--- src/rtl/seq_divider_32.sv ---
// Iterative unsigned restoring divider: one quotient bit per clock, WIDTH steps per operation.
// Holds the last quotient/remainder until the next result; busy stalls the pipeline during CALC.
module seq_divider_32 #(
    parameter int unsigned WIDTH  = 32,
    parameter logic [2:0]  DIV_OP = 3'b010
) (
    input  logic             clk,
    input  logic             rst_n,
    input  logic             execute,
    input  logic [2:0]       alu_ctrl,
    input  logic [WIDTH-1:0] dividend,
    input  logic [WIDTH-1:0] divisor,
    output logic [WIDTH-1:0] quotient,
    output logic [WIDTH-1:0] remainder,
    output logic             busy,
    output logic             done,
    output logic             div_by_zero
);

    localparam int unsigned CNT_W = $clog2(WIDTH) + 1;

    typedef enum logic [1:0] {StIdle, StCalc, StDone} state_e;

    state_e             state_q, state_d;
    logic [WIDTH:0]     rem_q;
    logic [WIDTH-1:0]   q_work_q;
    logic [WIDTH-1:0]   divisor_q;
    logic [CNT_W-1:0]   count_q;
    logic [WIDTH-1:0]   quotient_q, remainder_q;
    logic               dbz_q;

    logic               start, accept, last_step;
    logic [WIDTH+1:0]   shifted, trial;
    logic               trial_ok;
    logic [WIDTH:0]     rem_next;
    logic [WIDTH-1:0]   q_next;

    assign start     = execute && (alu_ctrl == DIV_OP);
    assign accept    = start && ((state_q == StIdle) || (state_q == StDone));
    assign last_step = (state_q == StCalc) && (count_q == CNT_W'(WIDTH - 1));

    // One restoring step; the top bit of trial is the borrow that signals a negative result.
    always_comb begin
        shifted  = {rem_q, q_work_q[WIDTH-1]};
        trial    = shifted - {2'b00, divisor_q};
        trial_ok = ~trial[WIDTH+1];
        rem_next = trial_ok ? trial[WIDTH:0] : shifted[WIDTH:0];
        q_next   = {q_work_q[WIDTH-2:0], trial_ok};
    end

    always_ff @(posedge clk or negedge rst_n) begin
        if (!rst_n) begin
            state_q <= StIdle;
        end else begin
            state_q <= state_d;
        end
    end

    always_comb begin
        state_d = state_q;
        unique case (state_q)
            StIdle: begin
                if (start) begin
                    state_d = (divisor == '0) ? StDone : StCalc;
                end
            end
            StCalc: begin
                if (last_step) begin
                    state_d = StDone;
                end
            end
            StDone: begin
                if (start) begin
                    state_d = (divisor == '0) ? StDone : StCalc;
                end else begin
                    state_d = StIdle;
                end
            end
            default: state_d = StIdle;
        endcase
    end

    always_comb begin
        busy = 1'b0;
        done = 1'b0;
        unique case (state_q)
            StCalc:  busy = 1'b1;
            StDone:  done = 1'b1;
            default: ;
        endcase
    end

    always_ff @(posedge clk or negedge rst_n) begin
        if (!rst_n) begin
            rem_q       <= '0;
            q_work_q    <= '0;
            divisor_q   <= '0;
            count_q     <= '0;
            quotient_q  <= '0;
            remainder_q <= '0;
            dbz_q       <= 1'b0;
        end else if (accept) begin
            divisor_q <= divisor;
            q_work_q  <= dividend;
            rem_q     <= '0;
            count_q   <= '0;
            // Zero divisor bypasses CALC and publishes the result at the accept edge.
            if (divisor == '0) begin
                quotient_q  <= '1;
                remainder_q <= dividend;
                dbz_q       <= 1'b1;
            end
        end else if (state_q == StCalc) begin
            rem_q    <= rem_next;
            q_work_q <= q_next;
            count_q  <= count_q + 1'b1;
            if (last_step) begin
                quotient_q  <= q_next;
                remainder_q <= rem_next[WIDTH-1:0];
                dbz_q       <= 1'b0;
            end
        end
    end

    assign quotient    = quotient_q;
    assign remainder   = remainder_q;
    assign div_by_zero = dbz_q;

endmodule

--- config.mk ---
export PLATFORM = asap7
export DESIGN_NAME = seq_divider_32
export DESIGN_NICKNAME = d
export VERILOG_FILES = /design/src/rtl/seq_divider_32.sv
export SDC_FILE = /design/constraint.sdc
export NUM_CORES = 1
export LEC_CHECK = 0
export BUFFER_PORTS_ARGS = -buffer_cell BUFx4_ASAP7_75t_R
export CAP_MARGIN = 0
export CORE_ASPECT_RATIO = 1.4
export CORE_MARGIN = 2
export CORE_UTILIZATION = 60
export CORNER = BC
export CTS_BUF_LIST = BUFx2_ASAP7_75t_R BUFx4_ASAP7_75t_R BUFx8_ASAP7_75t_R
export CTS_CLUSTER_DIAMETER = 5
export CTS_CLUSTER_SIZE = 24
export DETAILED_ROUTE_END_ITERATION = 10
export GPL_TIMING_DRIVEN = 0
export HOLD_SLACK_MARGIN = 2.0
export PLACE_DENSITY = 0.83
export REMOVE_ABC_BUFFERS = 1
export SLEW_MARGIN = 25
export SYNTH_ARGS = -nofsm -noshare
export SYNTH_HDL_FRONTEND = slang
export SYNTH_SLANG_ARGS = --single-unit
--- constraint.sdc ---
# times in ps, capacitances in fF
create_clock -name clk -period 660 [get_ports clk]
set_input_delay 132 -clock clk [delete_from_list [all_inputs] [get_ports clk]]
set_output_delay 132 -clock clk [all_outputs]
set_load 2 [all_outputs]
==> run metrics <==
outcome finished, final reports clean; flip-flop and latch area 64.4 sq um; area added between synthesis and finish 17.3%; CP Class register to register; M4 routed WL 472 microns; root buffer cell BUFx4; cells after synthesis 1171; drt pass-1 iters 4; final hold violations 0; Leak 110 nW; Setup Total Neg Slack 0 ps; slew at the pin closest to its max-slew limit 161 ps; async set-reset flop share out of synthesis 1.00; Rel. slew slack 0.497; total grt overflow 0; H-tree levels 4; Total GRT Usage 0.113; area of the multi-input gates 86.9 sq um; initial DRC count 378; Core Rows 71; Main synth FF type DFFASRHQNx1; cts hold-fix bufs 0; NumNets Final 1506; register bit total from synthesis 170; Die X 17.9 microns; power per cell area 17200 nW/um^2; routed wire length per instance 2.53 microns; first-pass GRT wire length 6.15 mm; CTS sink cnt 170; DIE AREA 422 sq um; Syn. warnings 1; Initial Utilization 0.614; Setup crit end kind register; DRC Markers 0; cell taking the most area after synthesis DFFASRHQNx1; share of layout cells above drive strength 1 0.317; Syn Area/Cell 0.139 sq um; register area share after synthesis 0.395; Clock Skews 5.14 ps; ANT cells 0; post-CTS setup repair buffer count 0; Slew Limit Fails 0; Skew-Pair Late Insertion Delay 61 ps; Max Fanout on Critical Path 30; share of the synthesized area in the top cell type 0.395; M3 wire len 2.25 mm; GP Congestion 0.602; final-layout fill cell count 1406; CP required 706 ps; RSZ-0062 raised after global routing no; IO Pins 137; Max IR drop VDD 5.20 mV; Reg clk slew, reported paths 18 ps; Yosys cell types 47; Worst setup SP type register; Post-DRT Antenna Nets 0; Synth Cell Area 163 sq um; vias in the first global route 11.4k; core area 266 sq um; Via-to-Cell Ratio 7.90; PortBufs 136; pin count of the biggest net entering global routing 72; hold_ws 35.5 ps; min cycle time layout 520 ps; Final HPWL DP 3.00 mm; WL final 4.02 mm; f_max 1.92 GHz; post-layout util 0.720; TritonCTS clock tree built; top cells by area, synth DFFASRHQNx1 (39%), AO21x1 (6.3%), OA211x2 (4.9%); commonest cells after routing, fill and taps aside DFFASRHQNx1 (170), TIEHIx1 (170), INVx1 (147); DIE HEIGHT 23.5 microns; CP arrival 565 ps; total CTS buffers 17; Tcrit/Tclk final 0.787; final setup vio count 0; via count 12.5k; worst hold-check path type register to register; max_cap viols 0; CTS max path bufs 2; Routed M2 length 1.16 mm; CTS resizes 0
cells by family (layout without fill, tap and decap cells):
kind of cell,after synthesis,after routing,synth area share
compound gates,371,371,0.265
xor+xnor,75,75,0.0758
fa+ha+maj,10,10,0.00849
buf+inv,221,327,0.0742
flops,170,170,0.395
other cells,1,170,0.000268
simple gates,323,323,0.181
final cells by class:
class	instances	area share
Multi-Input combinational cell	779	0.454
Timing Repair Buffer	148	0.0902
Sequential cell	170	0.337
Tie cell	170	0.0388
Clock inverter	11	0.00769
Clock buffer	19	0.0170
Tap cell	142	0.0216
Inverter	149	0.0342
synth_stat cells (21+ instances only):
library cell and number:
AO21x1 118, AOI22x1 28, INVx1 148, AOI21x1 42, XNOR2x2 47, AND3x1 39, XNOR2x1 24, OR3x1 78
AND2x2 80, NAND2x1 43, BUFx2 61, OA21x2 21, NOR2x1 23, DFFASRHQNx1 170, OA211x2 69, AO32x1 34
through the flow:
| stage | instances | instance area, sq um | total power, mW | worst slack, ps |
|---|---|---|---|---|
| after floorplan | 1268 | 165 | 2.59 | -87.6 |
| after global placement | 1546 | 183 | 2.95 | -307 |
| after detailed placement | 1556 | 186 | 2.98 | 83.9 |
| after CTS | 1586 | 191 | 3.27 | 57.4 |
| after global routing | 1588 | 192 | 3.38 | 134 |
| final | 1588 | 192 | 3.29 | 140 |
power breakdown:
group	switching [mW]	leakage [nW]	internal, mW
clock network	0.154	3.64	0.139
logic	0.997	85.9	1.14
registers	0.207	20.1	0.647
total	1.36	110	1.93
per-layer routing:
metal / share of wire / vias up / GRT usage
M6: 0 / 0 / 0
M1: - / 4438 / -
M2: 0.29 / 6959 / 0.223
M7: 0 / - / 0
M5: 0.035 / 6 / 0.0286
M3: 0.56 / 1026 / 0.261
M4: 0.12 / 118 / 0.0305
path summary, 6_finish.rpt:
check	cells past startpoint	slack, ps	startpoint	end
setup / recovery	10	140	state_q[0]	remainder[29]
hold / removal	1	35	q_work_q[6]	quotient[7]
setup reg to reg	10	140	state_q[0]	remainder[29]
hold reg to reg	1	35	q_work_q[6]	quotient[7]
max in group asynchronous	3	470	rst_n	q_work_q[15]
min in group asynchronous	1	72	rst_n	divisor_q[29]
worst max-delay path, stage by stage, from the launching register on:
cell and delay [ps]:
DFFASRHQNx1 60, INVx1 71, NAND2x1 45, OR3x1 36, OR3x1 36, NOR3x2 49
BUFx16f 31, NOR2x2 39, BUFx16f 35, INVx1 40, OA22x2 28
state kept, by name, indices dropped and copies added (netlist names):
register and flops:
q_work_q 32, state_q 2, count_q 6, divisor_q 32
div_by_zero 1, remainder 32, quotient 32, rem_q 33
Power figures use the tool's default switching activity.
